`config.mk`:
```
export PLATFORM = asap7
export DESIGN_NAME = player_motion_ctrl
export DESIGN_NICKNAME = d
export VERILOG_FILES = /design/src/rtl/player_motion_ctrl.sv
export SDC_FILE = /design/constraint.sdc
export NUM_CORES = 1
export LEC_CHECK = 0
export BUFFER_PORTS_ARGS = -buffer_cell BUFx4_ASAP7_75t_R
export CORE_ASPECT_RATIO = 0.75
export CORE_MARGIN = 1
export CORE_UTILIZATION = 40
export CORNER = TC
export DETAILED_ROUTE_END_ITERATION = 12
export GPL_ROUTABILITY_DRIVEN = 0
export PLACE_DENSITY = 0.57
export SYNTH_ARGS = -nofsm -noshare
export SYNTH_HDL_FRONTEND = slang
export SYNTH_SLANG_ARGS = --single-unit
```
`constraint.sdc`:
```
# times in ps, capacitances in fF
create_clock -name clk -period 560 [get_ports clk]
set_input_delay 112 -clock clk [delete_from_list [all_inputs] [get_ports clk]]
set_output_delay 112 -clock clk [all_outputs]
set_load 0.5 [all_outputs]
```
`src/rtl/player_motion_ctrl.sv`:
```
// rtl/player_motion_ctrl.sv - per-frame walk/jump/fall sequencer for the player sprite
// Position, facing and animation select all advance only on frame_tick.
module player_motion_ctrl #(
   parameter int X_MAX     = 503,
   parameter int Y_FLOOR   = 359,
   parameter int SPEED     = 2,
   parameter int JUMP_V    = 12,
   parameter int GRAVITY   = 1,
   parameter int VMAX      = 12,
   parameter int FRAME_DIV = 8
) (
   input  logic       clk,
   input  logic       rstn,
   input  logic       frame_tick,
   input  logic       left,
   input  logic       right,
   input  logic       jump,
   output logic [9:0] x_pos,
   output logic [8:0] y_pos,
   output logic [1:0] anim_sel,
   output logic       facing,
   output logic [1:0] state
);

   localparam int CW = (FRAME_DIV > 1) ? $clog2(FRAME_DIV) : 1;

   localparam logic [1:0] ST_IDLE = 2'd0;
   localparam logic [1:0] ST_WALK = 2'd1;
   localparam logic [1:0] ST_RISE = 2'd2;
   localparam logic [1:0] ST_FALL = 2'd3;

   logic [9:0]    r_x;
   logic [8:0]    r_y;
   logic [4:0]    r_vy;
   logic          r_armed;
   logic [CW-1:0] r_cnt;
   logic [1:0]    r_anim;
   logic          r_facing;
   logic [1:0]    r_state;

   logic [9:0]    w_x_nxt;
   logic [8:0]    w_y_nxt;
   logic [4:0]    w_vy_nxt;
   logic          w_armed_nxt;
   logic [CW-1:0] w_cnt_nxt;
   logic [1:0]    w_anim_nxt;
   logic          w_facing_nxt;
   logic [1:0]    w_state_nxt;

   logic [10:0]   w_x_ext;
   logic [10:0]   w_x_inc;
   logic [4:0]    w_vy_rise;
   logic [5:0]    w_vy_sum;
   logic [4:0]    w_vy_fall;
   logic [10:0]   w_y_fall;

   assign w_x_ext   = {1'b0, r_x};
   assign w_x_inc   = w_x_ext + 11'(SPEED);
   assign w_vy_rise = r_vy - 5'(GRAVITY);
   assign w_vy_sum  = {1'b0, r_vy} + 6'(GRAVITY);
   assign w_vy_fall = (w_vy_sum > 6'(VMAX)) ? 5'(VMAX) : w_vy_sum[4:0];
   assign w_y_fall  = {2'b00, r_y} + {6'd0, w_vy_fall};

   always_comb begin
      w_x_nxt      = r_x;
      w_facing_nxt = r_facing;
      w_y_nxt      = r_y;
      w_vy_nxt     = r_vy;
      w_state_nxt  = r_state;
      w_armed_nxt  = r_armed;
      w_cnt_nxt    = r_cnt;
      w_anim_nxt   = r_anim;

      if (left && !right) begin
         w_facing_nxt = 1'b1;
         w_x_nxt      = (w_x_ext < 11'(SPEED)) ? 10'd0 : 10'(w_x_ext - 11'(SPEED));
      end else if (right && !left) begin
         w_facing_nxt = 1'b0;
         w_x_nxt      = (w_x_inc > 11'(X_MAX)) ? 10'(X_MAX) : w_x_inc[9:0];
      end

      if (!jump)
         w_armed_nxt = 1'b1;

      case (r_state)
         ST_IDLE, ST_WALK: begin
            if (jump && r_armed) begin
               w_state_nxt = ST_RISE;
               w_vy_nxt    = 5'(JUMP_V);
               w_armed_nxt = 1'b0;
            end else if (left ^ right) begin
               w_state_nxt = ST_WALK;
            end else begin
               w_state_nxt = ST_IDLE;
            end
         end
         ST_RISE: begin
            // Ceiling clamp: a speed larger than the remaining height stops the climb at row 0.
            if ({4'd0, r_vy} > r_y) begin
               w_y_nxt     = 9'd0;
               w_vy_nxt    = 5'd0;
               w_state_nxt = ST_FALL;
            end else begin
               w_y_nxt  = r_y - {4'd0, r_vy};
               w_vy_nxt = w_vy_rise;
               if (w_vy_rise == 5'd0)
                  w_state_nxt = ST_FALL;
            end
         end
         default: begin
            if (w_y_fall >= 11'(Y_FLOOR)) begin
               w_y_nxt     = 9'(Y_FLOOR);
               w_vy_nxt    = 5'd0;
               w_state_nxt = ST_IDLE;
            end else begin
               w_y_nxt  = w_y_fall[8:0];
               w_vy_nxt = w_vy_fall;
            end
         end
      endcase

      if (r_state == ST_IDLE) begin
         w_cnt_nxt  = '0;
         w_anim_nxt = 2'd0;
      end else if (r_cnt == CW'(FRAME_DIV - 1)) begin
         w_cnt_nxt  = '0;
         w_anim_nxt = r_anim + 2'd1;
      end else begin
         w_cnt_nxt  = r_cnt + 1'b1;
      end
   end

   always_ff @(posedge clk) begin
      if (!rstn) begin
         r_x      <= 10'd0;
         r_y      <= 9'(Y_FLOOR);
         r_vy     <= 5'd0;
         r_armed  <= 1'b1;
         r_cnt    <= '0;
         r_anim   <= 2'd0;
         r_facing <= 1'b0;
         r_state  <= ST_IDLE;
      end else if (frame_tick) begin
         r_x      <= w_x_nxt;
         r_y      <= w_y_nxt;
         r_vy     <= w_vy_nxt;
         r_armed  <= w_armed_nxt;
         r_cnt    <= w_cnt_nxt;
         r_anim   <= w_anim_nxt;
         r_facing <= w_facing_nxt;
         r_state  <= w_state_nxt;
      end
   end

   assign x_pos    = r_x;
   assign y_pos    = r_y;
   assign anim_sel = r_anim;
   assign facing   = r_facing;
   assign state    = r_state;

endmodule

```
## Word level (Yosys, flattened, before mapping)

Index checks and enable logic that the tools add are counted.

- Word-level logic and storage cells: 71
- Bits of input ports: 6
- Bits in registers: 33
- Output and inout bits: 24

- Reductions and logical operators: 16
- Mux-type cells: 27
- $lt $le $gt $ge: 5
- Bitwise logic cells: 2
- Equality and inequality tests: 5
- Add/sub/neg operators: 8

Operators by type and width:

| operator | count |
|---|---|
| 10-bit 2-to-1 mux | 4 |
| 5-bit 2-to-1 mux | 4 |
| 9-bit 2-to-1 mux | 2 |
| 9-bit case mux with 2 select lines | 1 |
| 2-bit 2-to-1 mux | 6 |
| 10-bit by 2-bit adder with 11-bit output, second input constant | 1 |
| 11-bit by 9-bit > comparator with 1-bit output, second input constant | 1 |
| 9-bit by 5-bit adder with 10-bit output | 1 |
| 10-bit by 9-bit >= comparator with 1-bit output, second input constant | 1 |
| 10-bit by 2-bit < comparator with 1-bit output, second input constant | 1 |
| 5-bit case mux with 2 select lines | 1 |
| 10-bit by 2-bit subtractor with 10-bit output, second input constant | 1 |
| 5-bit by 9-bit > comparator with 1-bit output | 1 |
| 9-bit by 5-bit subtractor with 9-bit output | 1 |
| 2-bit AND reduction | 4 |
| 5-bit by 1-bit adder with 6-bit output, second input constant | 1 |
| 6-bit by 4-bit > comparator with 1-bit output, second input constant | 1 |
| 1-bit 2-to-1 mux | 6 |
| 3-bit 2-to-1 mux | 2 |
| 5-bit logical NOT | 1 |
| 5-bit by 1-bit subtractor with 5-bit output, second input constant | 1 |
| 2-bit case mux with 2 select lines | 1 |
| 2-bit nonzero test | 2 |
| 3-bit by 1-bit adder with 3-bit output, second input constant | 1 |
| other kinds (14) | 17 |

## Depth between registers and ports, before layout

Gate-level depths: netlist of the first run.

- Depth after elaboration: 7
- Gate-level depth with buffers: 15
- Gate-level depth less buffers: 14

## Least setup slack after synthesis of the first run

No wires, ideal clock.

- Kind: reg2reg
- Start point: register r_vy[0]
- End point: register r_y[0], in the netlist y_pos[0]
- Arrival: 461.9 ps
- Setup slack: 80.0 ps
- Path buffers: 2
- Cell stages (with the launch flop): 16
- Library setup time: 18.1 ps
- Period minus slack after synthesis: 480.0 ps
- Required time: 541.9 ps
- Path through: DFFHQNx1 > BUFx4f > INVx1 > NAND2x1 > FAx1 > FAx1 > INVx1 > FAx1 > FAx1 > AND5x1 > OR3x1 > BUFx6f > OA211x2 > AO21x1 > OAI22x1 > OR3x1

- Word-level cells in the longest chain between the ends: 7
- Elaborated cells between the ends (all ways): 10
- Those cells by class: add/sub (3); order compare (3); mux (4)

RTL lines:

| item | line | RTL |
|---|---|---|
| from (decl) | 34 | `logic [4:0] r_vy;` |
| from (signal assigned) | 146 | `r_vy <= w_vy_nxt;` |
| 5-bit by 1-bit adder with 6-bit output | 60 | `assign w_vy_sum = {1'b0, r_vy} + 6'(GRAVITY);` |
| 6-bit by 4-bit > comparator with 1-bit output | 61 | `assign w_vy_fall = (w_vy_sum > 6'(VMAX)) ? 5'(VMAX) : w_vy_sum[4:0];` |
| 5-bit 2-to-1 mux | 61 |  |
| 9-bit by 5-bit adder with 10-bit output | 62 | `assign w_y_fall = {2'b00, r_y} + {6'd0, w_vy_fall};` |
| 10-bit by 9-bit >= comparator with 1-bit output | 111 | `if (w_y_fall >= 11'(Y_FLOOR)) begin` |
| 9-bit 2-to-1 mux | 111 |  |
| 9-bit case mux with 2 select lines (*) | 85 | `case (r_state)` |
| to (signal assigned) | 136 | `r_y <= 9'(Y_FLOOR);` |
| to (signal assigned) | 145 | `r_y <= w_y_nxt;` |
| to (decl) | 33 | `logic [8:0] r_y;` |

Mark *: on every way between the ends. The rest lies on a longest branch, timed or not.
A chain may end at the register's enable or synchronous reset.

## Worst setup path in the final report of the first run

- Start point: register r_vy[1]
- End point: register r_vy[0]

- Word-level cells in the longest chain between the ends: 7
- Elaborated cells between the ends (all ways): 9
- Those cells by class: add/sub (2); order compare (3); mux (4)

RTL lines:

| item | line |
|---|---|
| 5-bit by 1-bit adder with 6-bit output | 60 |
| 6-bit by 4-bit > comparator with 1-bit output | 61 |
| 5-bit 2-to-1 mux | 61 |
| 9-bit by 5-bit adder with 10-bit output | 62 |
| 10-bit by 9-bit >= comparator with 1-bit output | 111 |
| 5-bit 2-to-1 mux | 111 |
| 5-bit case mux with 2 select lines (*) | 85 |

Marks and branches as above.

==> results of run 1 <==
-- sequential cells by signal, indices dropped and copies added (netlist names) --
register and cells:
r_armed 1, r_cnt 3, state 2, anim_sel 2
facing 1, y_pos 9, r_vy 5, x_pos 10
-- critical path, delay by kind of cell (launching register included) --
kind | cells | cell delay, ps
adder cells (fa/ha/maj) | 1 | 40
AO/OA/AOI/OAI | 5 | 243
AND/OR/NAND/NOR | 2 | 72
flip-flops | 1 | 91
XOR/XNOR | 1 | 54
-- area by class of cell --
| type | count | area (sq um) |
|---|---|---|
| clock buffers | 8 | 0.948 |
| fillers | 559 | 55.9 |
| inverters | 44 | 1.95 |
| multi-input cells | 265 | 27.9 |
| flip-flops and latches | 33 | 9.62 |
| well taps | 64 | 1.87 |
| repair buffers | 31 | 3.13 |
-- logic make-up after synthesis --
logic type      after synthesis
compound gates              139
buf+inv                      67
fa+ha+maj                     6
flops                        33
xor+xnor                     14
simple gates                106
-- power by group --
part,internal (uW),switching (uW)
combinational,36.0,34.1
clock,30.1,26.2
sequential,74.7,7.17
-- placed cells by master, fill, tap and decap left out, types with 9 or more instances in the layout --
master,instances
AO21x1,45
OA21x2,43
INVx1,42
BUFx4,34
DFFHQNx1,33
OA211x2,22
AND2x2,21
NOR2x1,16
NAND2x1,15
AND3x1,14
OR3x1,11
OAI21x1,10
AOI21x1,9
-- routing by layer --
metal  track usage [%]  wire, microns  up-vias
M2                20.6            436     1828
M6                   0              0        0
M1                   -              -     1297
M7                   0              0        -
M4                2.17             75       20
M5                1.32             14        0
M3                12.7            379      209
-- final timing paths --
| path | from | endpoint | slack [ps] |
|---|---|---|---|
| min reg2reg | x_pos[3] | x_pos[3] | 75 |
| min | x_pos[3] | x_pos[3] | 75 |
| max reg2reg | r_vy[1] | r_vy[0] | 52 |
| max | r_vy[1] | r_vy[0] | 52 |
-- per-stage QoR --
stage / power, uW / hold WS (ps) / util, % / cell area [sq um]
2_1_floorplan: 147 / 70.5 / - / 41.7
3_3_place_gp: 155 / 75.4 / 43.9 / 44.4
3_5_place_dp: 155 / 75.7 / 43.9 / 44.4
4_1_cts: 209 / 76.1 / 44.8 / 45.4
5_1_grt: 215 / 79.7 / 44.8 / 45.4
6_report: 208 / 75.4 / 44.8 / 45.4
==> metrics.md, run 1 <==
| Metric | Value |
|---|---|
| Cell Rows | `32` |
| Yosys top cell area share | `23.1%` |
| Max_cap viols | `0` |
| Crit end category | `flop` |
| Simple-Gate Fraction of Synth Area | `between 20% and 30%` |
| Global Route Usage Sum | `between 7 and 8%` |
| Setup Skew | `roughly 2.7 ps` |
| DRC violations left | `0` |
| CTS buffer count | `5` |
| Xor/xnor cell area share of the yosys netlist | `5.39%` |
| Yosys top cell by area | `DFFHQNx1` |
| F_max | `a little under 2 GHz` |
| Final Hold Violating Endpoints | `0` |
| CTS root buffer | `BUFx4` |
| Slowest cell on the critical path | `DFFHQNx1` |
| CTS Sinks | `33` |
| Final worst slack | `51.6 ps` |
| Adder-Cell Fraction of Synth Area | `2.77%` |
| Initial DRC count | `around 110` |
| Vias in the first global route | `about 3,000` |
| Max Fanout on Critical Path | `11` |
| RSZ-0062 raised after global routing | `false` |
| Netlist cell types | `37` |
| # hold bufs at CTS | `0` |
| Min-delay worst type | `reg -> reg` |
| Post-CTS resize count | `0` |
| Port Buf Inserts | `29` |
| Cell Pwr Density | `4590 mW/mm^2` |
| DP Cell Count | `437` |
| Static Leak | `between 0.04 and 0.05 uW` |
| Full die area | `approximately 150 sq um` |
| Predominant post-synthesis flop cell | `DFFHQNx1` |
| DRT Wirelength | `a little over 900 microns` |
| Startpoint types | `flop` |
| Yosys warns | `1` |
| Area Overhead vs Synth | `8.96%` |
| DRT Pass-1 Iters | `3` |
| Post-Syn Area | `roughly 42 sq um` |
| Diodes inserted | `0` |
| Net Count, Synth | `about 380` |
| Tcrit/Tclk final | `between 90 and 100%` |
| Pre-CTS setup slack | `55.1 ps` |
| Post-synthesis sequential area ratio | `23.1%` |
| Synth async-reset ratio | `0%` |
| Avg Synthesized Cell Area | `0.114 sq um` |
| Peak supply drop | `~1.0 mV` |
| Setup Buffers After CTS | `0` |
| Req. time, crit path | `between 600 and 700 ps` |
| Non-filler cells, final | `approximately 450` |
| Antenna-violating nets left | `0` |
| IO Pins | `30` |
| H-tree levels | `2` |
| Most instantiated cells after synthesis | `45 x AO21x1, 43 x OA21x2, 42 x INVx1, 33 x DFFHQNx1, 22 x OA211x2` |
| Final Setup Violations | `0` |
| Arr. time, crit path | `562 ps` |
| Nets | `approximately 390` |
| Slew @ Worst Pin | `100 ps` |
| Slew Viols, Final | `0` |
| Status | `complete, no violations` |
| Crit-path cells | `XOR2x2, AND2x2, FAx1, OA211x2, OR3x1, OA211x2, AO21x1, OA211x2, OA211x2` |
| TritonCTS clock tree | `done` |
| Initial Utilization | `41.1%` |
| Post-synthesis compound-gate area fraction | `a little over a third` |
| Largest family of logic cells by synthesized area | `compound AO/OA/AOI/OAI gates` |
| Share of cells above drive strength 1 | `about two fifths` |
| Most instantiated library cell after synthesis | `AO21x1` |
| Mapped Cells | `roughly 370` |
| DR vias | `3,354` |
| Tmin final | `around 510 ps` |
| HPWL Detailed | `about 660 microns` |
| Vias per cell | `~7.5` |
| Die Y | `around 11 microns` |
| Routed wire per std cell | `between 2 and 2.5 microns` |
| Setup TNS Final | `0 ps` |
| Core region area | `roughly 100 sq um` |
| First-pass GRT wire length | `1480 microns` |
| Setup Crit Path Kind | `reg -> reg` |
| Crit path largest cell delay | `roughly 90 ps` |
| Worst rel slew slack | `~69%` |
| Pin count of the biggest net entering global routing | `33` |
| Critical Path Most Common Cell | `OA211x2` |
| Worst-skew pair later-pin latency | `56 ps` |
| Main area contributors after synthesis | `DFFHQNx1 23%, OA21x2 11%, AO21x1 9.5%` |
| GRT Residual Overflow | `0` |
| Die X | `13.8 microns` |
| Hold path depth | `1` |
| Worst reg2reg path depth | `9` |
| CTS max path bufs | `2` |
| Clk pin slew, worst setup/hold paths | `roughly 22 ps` |
| Post-synthesis register bit count | `33` |
Note: power is estimated with default switching activity, not from simulation.
==> run 2, diff against run 1 <==
Settings changed: RECOVER_POWER from default to 25.
==> metrics.md, run 2 (synthesis gave the netlist of run 1 again) <==
| Metric | Value |
|---|---|
| Reg power frac | `around two fifths` |
| Full die area | `between 100 and 150 sq um` |
| End of the worst hold path | `x_pos[3]` |
| Cell Rows | `32` |
| IO Pins | `30` |
| Crit end category | `flop` |
| Min-delay worst type | `reg -> reg` |
| Tmin final | `about 510 ps` |
| Routed wire per std cell | `2.03 microns` |
| Startpoint types | `flop` |
| Final Setup Violations | `0` |
| Final Hold Violating Endpoints | `0` |
| DRT Pass-1 Iters | `3` |
| Antenna-violating nets left | `0` |
| Cell Pwr Density | `~4600 mW/mm^2` |
| Commonest non-fill, non-tap cell in the layout | `AO21x1` |
| HPWL Detailed | `roughly 660 microns` |
| GRT Residual Overflow | `0` |
| Die Y | `about 11 microns` |
| R2R Path Start | `r_vy[1]` |
| R2r setup slk | `about 52 ps` |
| # hold bufs at CTS | `0` |
| Diodes inserted | `0` |
| Status | `complete, no violations` |
| Worst reg2reg path depth | `9` |
| Comb pwr share | `between 30 and 40%` |
| Share of cells above drive strength 1 | `around 40%` |
| Worst flop-to-flop path endpoint | `r_vy[0]` |
| CTS root buffer | `BUFx4` |
| Setup Buffers After CTS | `0` |
| Wire length on M3 | `379 microns` |
| Core region area | `roughly 100 sq um` |
| Tcrit/Tclk final | `~91%` |
| Setup Crit Path Kind | `reg -> reg` |
| Nets | `between 300 and 400` |
| Peak supply drop | `just over 1 mV` |
| TritonCTS clock tree | `done` |
| P_int | `141 uW` |
| Max Fanout on Critical Path | `11` |
| CTS Sinks | `33` |
| Worst-skew pair later-pin latency | `roughly 56 ps` |
| Routed length on M4 | `approximately 75 microns` |
| Most frequent cells in the layout | `45 x AO21x1, 43 x OA21x2, 42 x INVx1` |
| Setup Skew | `~2.7 ps` |
| Switch share | `~32%` |
| Clk pin slew, worst setup/hold paths | `22 ps` |
| Setup TNS Final | `0 ps` |
| Area Overhead vs Synth | `8.89%` |
| CTS buffer count | `5` |
| Die X | `around 14 microns` |
| Global Route Usage Sum | `under 10%` |
| Initial Utilization | `between 40% and 50%` |
| CTS max path bufs | `2` |
| FF+latch area | `about 9.6 sq um` |
| Post-CTS resize count | `0` |
| DRC violations left | `0` |
| Vias per cell | `~7.5` |
| Arr. time, crit path | `between 500 and 600 ps` |
| DRT Wirelength | `~900 microns` |
| Worst rel slew slack | `between 60% and 70%` |
| Pwr Total | `about 210 uW` |
| F_max | `between 1.5 and 2 GHz` |
| DR vias | `approximately 3,400` |
| Pin count of the biggest net entering global routing | `33` |
| Slew Viols, Final | `0` |
| Min-delay src | `x_pos[3]` |
| Static Leak | `about 0.045 uW` |
| H-tree levels | `2` |
| Max FFs per register | `10` |
| Max_cap viols | `0` |
| Worst Setup SP | `r_vy[1]` |
| Port Buf Inserts | `29` |
| Req. time, crit path | `~610 ps` |
| Initial DRC count | `around 110` |
| Wire length on M2 | `about 440 microns` |
| RSZ-0062 raised after global routing | `false` |
| Slew @ Worst Pin | `100 ps` |
| Hold path depth | `1` |
| FILL cells | `around 560` |
| Clk pwr share | `27.1%` |
| First-pass GRT wire length | `around 1500 microns` |
| Switching power | `67.5 uW` |
| Vias in the first global route | `2,987` |
| Area of the multi-input gates | `around 28 sq um` |
| Final hold slack | `75.4 ps` |
==> run 2: cell count changes in the layout (fill, tap and decap cells not counted) <==
| cell | delta |
|---|---|
| BUFx4 | -1 |
| BUFx2 | +1 |
==> run 2: power groups by stage <==
stage / registers, uW / logic, uW / clock network [uW]
floorplan: 81.0 / 65.5 / 0
global placement: 84.7 / 69.8 / 0
detailed placement: 84.7 / 69.9 / 0
CTS: 81.8 / 70.1 / 57.0
global route: 82.3 / 73.4 / 59.2
finish: 81.8 / 70.0 / 56.3
==> run 2: worst max path at each step <==
stage                     to  slack, ps  depth (start not counted)
global placement    y_pos[5]         63                         12
detailed placement  y_pos[5]         55                         12
finish               r_vy[0]         52                          9
global route        y_pos[5]         37                         12
floorplan           y_pos[0]         80                         15
CTS                 y_pos[5]         57                         12
==> run 2: routing by layer <==
| layer | up-vias | GRT usage (%) | part of all wire [%] |
|---|---|---|---|
| M1 | 1297 | - | - |
| M6 | 0 | 0 | 0 |
| M7 | - | 0 | 0 |
| M4 | 20 | 2.17 | 8.3 |
| M5 | 0 | 1.32 | 1.5 |
| M2 | 1828 | 20.6 | 48 |
| M3 | 209 | 12.7 | 42 |
==> run 2: cell type report <==
type | count | area share (%)
Tap cell | 64 | 4.11
Clock buffer | 8 | 2.09
Multi-Input combinational cell | 265 | 61.4
Timing Repair Buffer | 31 | 6.85
Inverter | 44 | 4.31
Sequential cell | 33 | 21.2
==> run 2: per-stage QoR <==
stage,utilization (%),setup WS [ps],cell area (sq um),cells
final,44.8,51.6,45.4,445
after detailed placement,43.9,55.1,44.4,437
after floorplan,-,80.0,41.7,365
after global placement,43.9,62.6,44.4,437
after global routing,44.8,36.8,45.4,445
after CTS,44.8,57.1,45.4,445
==> run 2: critical path: stages (launching register included) <==
cell and delay [ps]:
DFFHQNx1 91, XOR2x2 54, AND2x2 29, FAx1 40, OA211x2 65, OR3x1 42, OA211x2 50, AO21x1 52
OA211x2 44, OA211x2 32
==> run 3, diff against run 2 <==
Settings changed: ABC_AREA from default to 1.
==> metrics.md, run 3 <==
| Metric | Value |
|---|---|
| H-tree levels | `2` |
| Vias in the first global route | `between 2,000 and 3,000` |
| Worst flop-to-flop path endpoint | `state[0]` |
| Reg power frac | `32.7%` |
| Post-place instance area | `about 45 sq um` |
| CTS buffer count | `5` |
| Antenna-violating nets left | `0` |
| DR vias | `between 2,000 and 3,000` |
| Tmin final | `roughly 480 ps` |
| Share of cells above drive strength 1 | `approximately 29%` |
| Pre-CTS setup slack | `75.5 ps` |
| Static Leak | `0.0423 uW` |
| Switching power | `between 80 and 90 uW` |
| Setup Skew | `a little under 3 ps` |
| Min-delay worst type | `reg -> reg` |
| Worst reg2reg path depth | `14` |
| Main area contributors after synthesis | `DFFHQNx1 23%, NAND2x1 8.3%, AOI21x1 8.0%` |
| Die Y | `10.8 microns` |
| DRT Wirelength | `roughly 790 microns` |
| Crit path largest cell delay | `96 ps` |
| Peak supply drop | `between 1.5 and 2 mV` |
| Predominant post-synthesis flop cell | `DFFHQNx1` |
| Area Overhead vs Synth | `12.7%` |
| Comb pwr share | `a little under two fifths` |
| Most frequent cells in the layout | `50 x INVx1, 39 x NAND2x1, 34 x NOR2x1` |
| F_max | `~2.1 GHz` |
| Crit end category | `flop` |
| Global Route Usage Sum | `about 6.9%` |
| Post-Syn Area | `around 41 sq um` |
| HPWL Detailed | `about 630 microns` |
| Worst rel slew slack | `51.7%` |
| Routed length on M4 | `45 microns` |
| DRT Pass-1 Iters | `4` |
| Routed wire per std cell | `between 1.5 and 2 microns` |
| Clk pwr share | `30.2%` |
| Net Count, Synth | `about 370` |
| R2R Path Start | `r_vy[1]` |
| Die X | `around 14 microns` |
| Post-synthesis sequential area ratio | `about a quarter` |
| Final Hold Violating Endpoints | `0` |
| Post-CTS resize count | `0` |
| CTS root buffer | `BUFx4` |
| # hold bufs at CTS | `0` |
| Full die area | `between 100 and 150 sq um` |
| Arr. time, crit path | `roughly 520 ps` |
| Req. time, crit path | `a little over 600 ps` |
| Wire length on M3 | `343 microns` |
| DRC violations left | `0` |
| Max Fanout on Critical Path | `8` |
| Switch share | `34.2%` |
| Mapped Cells | `between 300 and 400` |
| Cell Pwr Density | `roughly 5500 mW/mm^2` |
| Netlist cell types | `34` |
| Max FFs per register | `10` |
| Max_cap viols | `0` |
| Final worst slack | `81.3 ps` |
| IO Pins | `30` |
| RSZ-0062 raised after global routing | `false` |
| Critical Path End | `state[0]` |
| Setup Crit Path Kind | `reg -> reg` |
| Slowest cell on the critical path | `DFFHQNx1` |
| Tcrit/Tclk final | `85.5%` |
| Initial Utilization | `about two fifths` |
| Yosys warns | `1` |
| Worst Setup SP | `r_vy[1]` |
| Nets | `395` |
| Synth async-reset ratio | `0%` |
| TritonCTS clock tree | `done` |
| Commonest non-fill, non-tap cell in the layout | `INVx1` |
| Post-synthesis register bit count | `33` |
| GRT Residual Overflow | `0` |
| Core region area | `~100 sq um` |
| Yosys top cell by area | `DFFHQNx1` |
| P_int | `165 uW` |
| CTS max path bufs | `2` |
| Initial DRC count | `36` |
| Setup Buffers After CTS | `0` |
| Vias per cell | `approximately 6.6` |
| Clk pin slew, worst setup/hold paths | `~23 ps` |
| Critical Path Most Common Cell | `FAx1` |
| Crit-path cells | `FAx1, FAx1, INVx1, FAx1, FAx1, NAND2x1, NOR2x1, AND2x2, AO21x1, OA21x2, INVx1, AOI21x1, AND2x2, NOR2x2` |
| Cell Rows | `32` |
| Worst-skew pair later-pin latency | `between 50 and 60 ps` |
| Wire length on M2 | `375 microns` |
| First-pass GRT wire length | `about 1300 microns` |
| Pin count of the biggest net entering global routing | `19` |
| Most instantiated library cell after synthesis | `INVx1` |
| Status | `complete, no violations` |
| Port Buf Inserts | `29` |
| Most instantiated cells after synthesis | `50 x INVx1, 39 x NAND2x1, 34 x NOR2x1, 33 x DFFHQNx1, 30 x AO21x1` |
| Final Cell Area | `~46 sq um` |
| Yosys top cell area share | `23.5%` |
| Final Setup Violations | `0` |
| Avg Synthesized Cell Area | `about 0.11 sq um` |
| Slew Viols, Final | `0` |
| Setup TNS Final | `0 ps` |
| Diodes inserted | `0` |
| FILL cells | `between 500 and 600` |
| CTS Sinks | `33` |
| R2r setup slk | `slightly above 80 ps` |
| Startpoint types | `flop` |
| Slew @ Worst Pin | `between 150 and 200 ps` |
-- run 3: cell types whose count changed after synthesis, sizes merged, moves of 6 or more --
| cell | change |
|---|---|
| XOR2 | +8 |
| NOR2 | +20 |
| OA211 | -20 |
| AO21 | -16 |
| OAI21 | +12 |
| OA21 | -25 |
| BUF | -12 |
| AOI21 | +19 |
| XNOR2 | -6 |
| OR3 | -6 |
| INV | +12 |
| AND4 | -9 |
| NAND2 | +25 |
-- run 3: worst min path at each step --
stage	slack (ps)	startpoint	endpoint	cells after the start
6_report	69	x_pos[6]	x_pos[6]	1
5_1_grt	71	y_pos[1]	y_pos[1]	2
4_1_cts	68	x_pos[6]	x_pos[6]	1
3_5_place_dp	67	x_pos[6]	x_pos[6]	1
3_3_place_gp	68	y_pos[1]	y_pos[1]	2
2_1_floorplan	65	x_pos[6]	x_pos[6]	1
-- run 3: cells by family after synthesis --
logic type / share of synthesized area (%)
compound gates: 29.9
xor+xnor: 6.34
fa+ha+maj: 2.49
buf+inv: 9.08
flops: 23.5
simple gates: 28.7
-- run 3: critical path, delay by kind of cell (launching register included) --
kind / cells / cell delay (ps)
compound gates: 3 / 70
fa+ha+maj: 4 / 143
buf+inv: 2 / 37
flops: 1 / 96
simple gates: 5 / 120
-- run 3: metrics by stage --
stage	hold WS, ps	util [%]	std cells	total power [uW]
2_1_floorplan	65.0	-	357	166
3_3_place_gp	68.0	44.7	441	179
3_5_place_dp	67.0	44.7	441	179
4_1_cts	68.3	46.0	449	253
5_1_grt	70.8	46.0	449	261
6_report	68.5	46.0	449	252
-- run 3: power by group through the flow --
stage | sequential, uW | clock [uW] | combinational (uW)
6_report | 82.2 | 75.9 | 93.6
3_3_place_gp | 85.1 | 0 | 93.9
4_1_cts | 82.2 | 76.7 | 94.3
5_1_grt | 82.5 | 79.4 | 98.9
2_1_floorplan | 83.2 | 0 | 82.9
3_5_place_dp | 85.1 | 0 | 94.0
-- run 3: cell type report --
class	instances	area [sq um]	area share (%)
clock buffers	8	1.36	2.94
well taps	64	1.87	4.04
flip-flops and latches	33	9.62	20.9
repair buffers	31	3.11	6.73
multi-input cells	257	27.6	59.8
inverters	56	2.58	5.59
-- run 3: per-layer routing --
layer	up-vias	share of wire, %	GRT usage [%]
M7	-	0	0
M6	0	0	0
M5	0	3.0	2.17
M4	26	5.7	1.80
M3	108	44	12.0
M2	1614	48	17.6
M1	1200	-	-
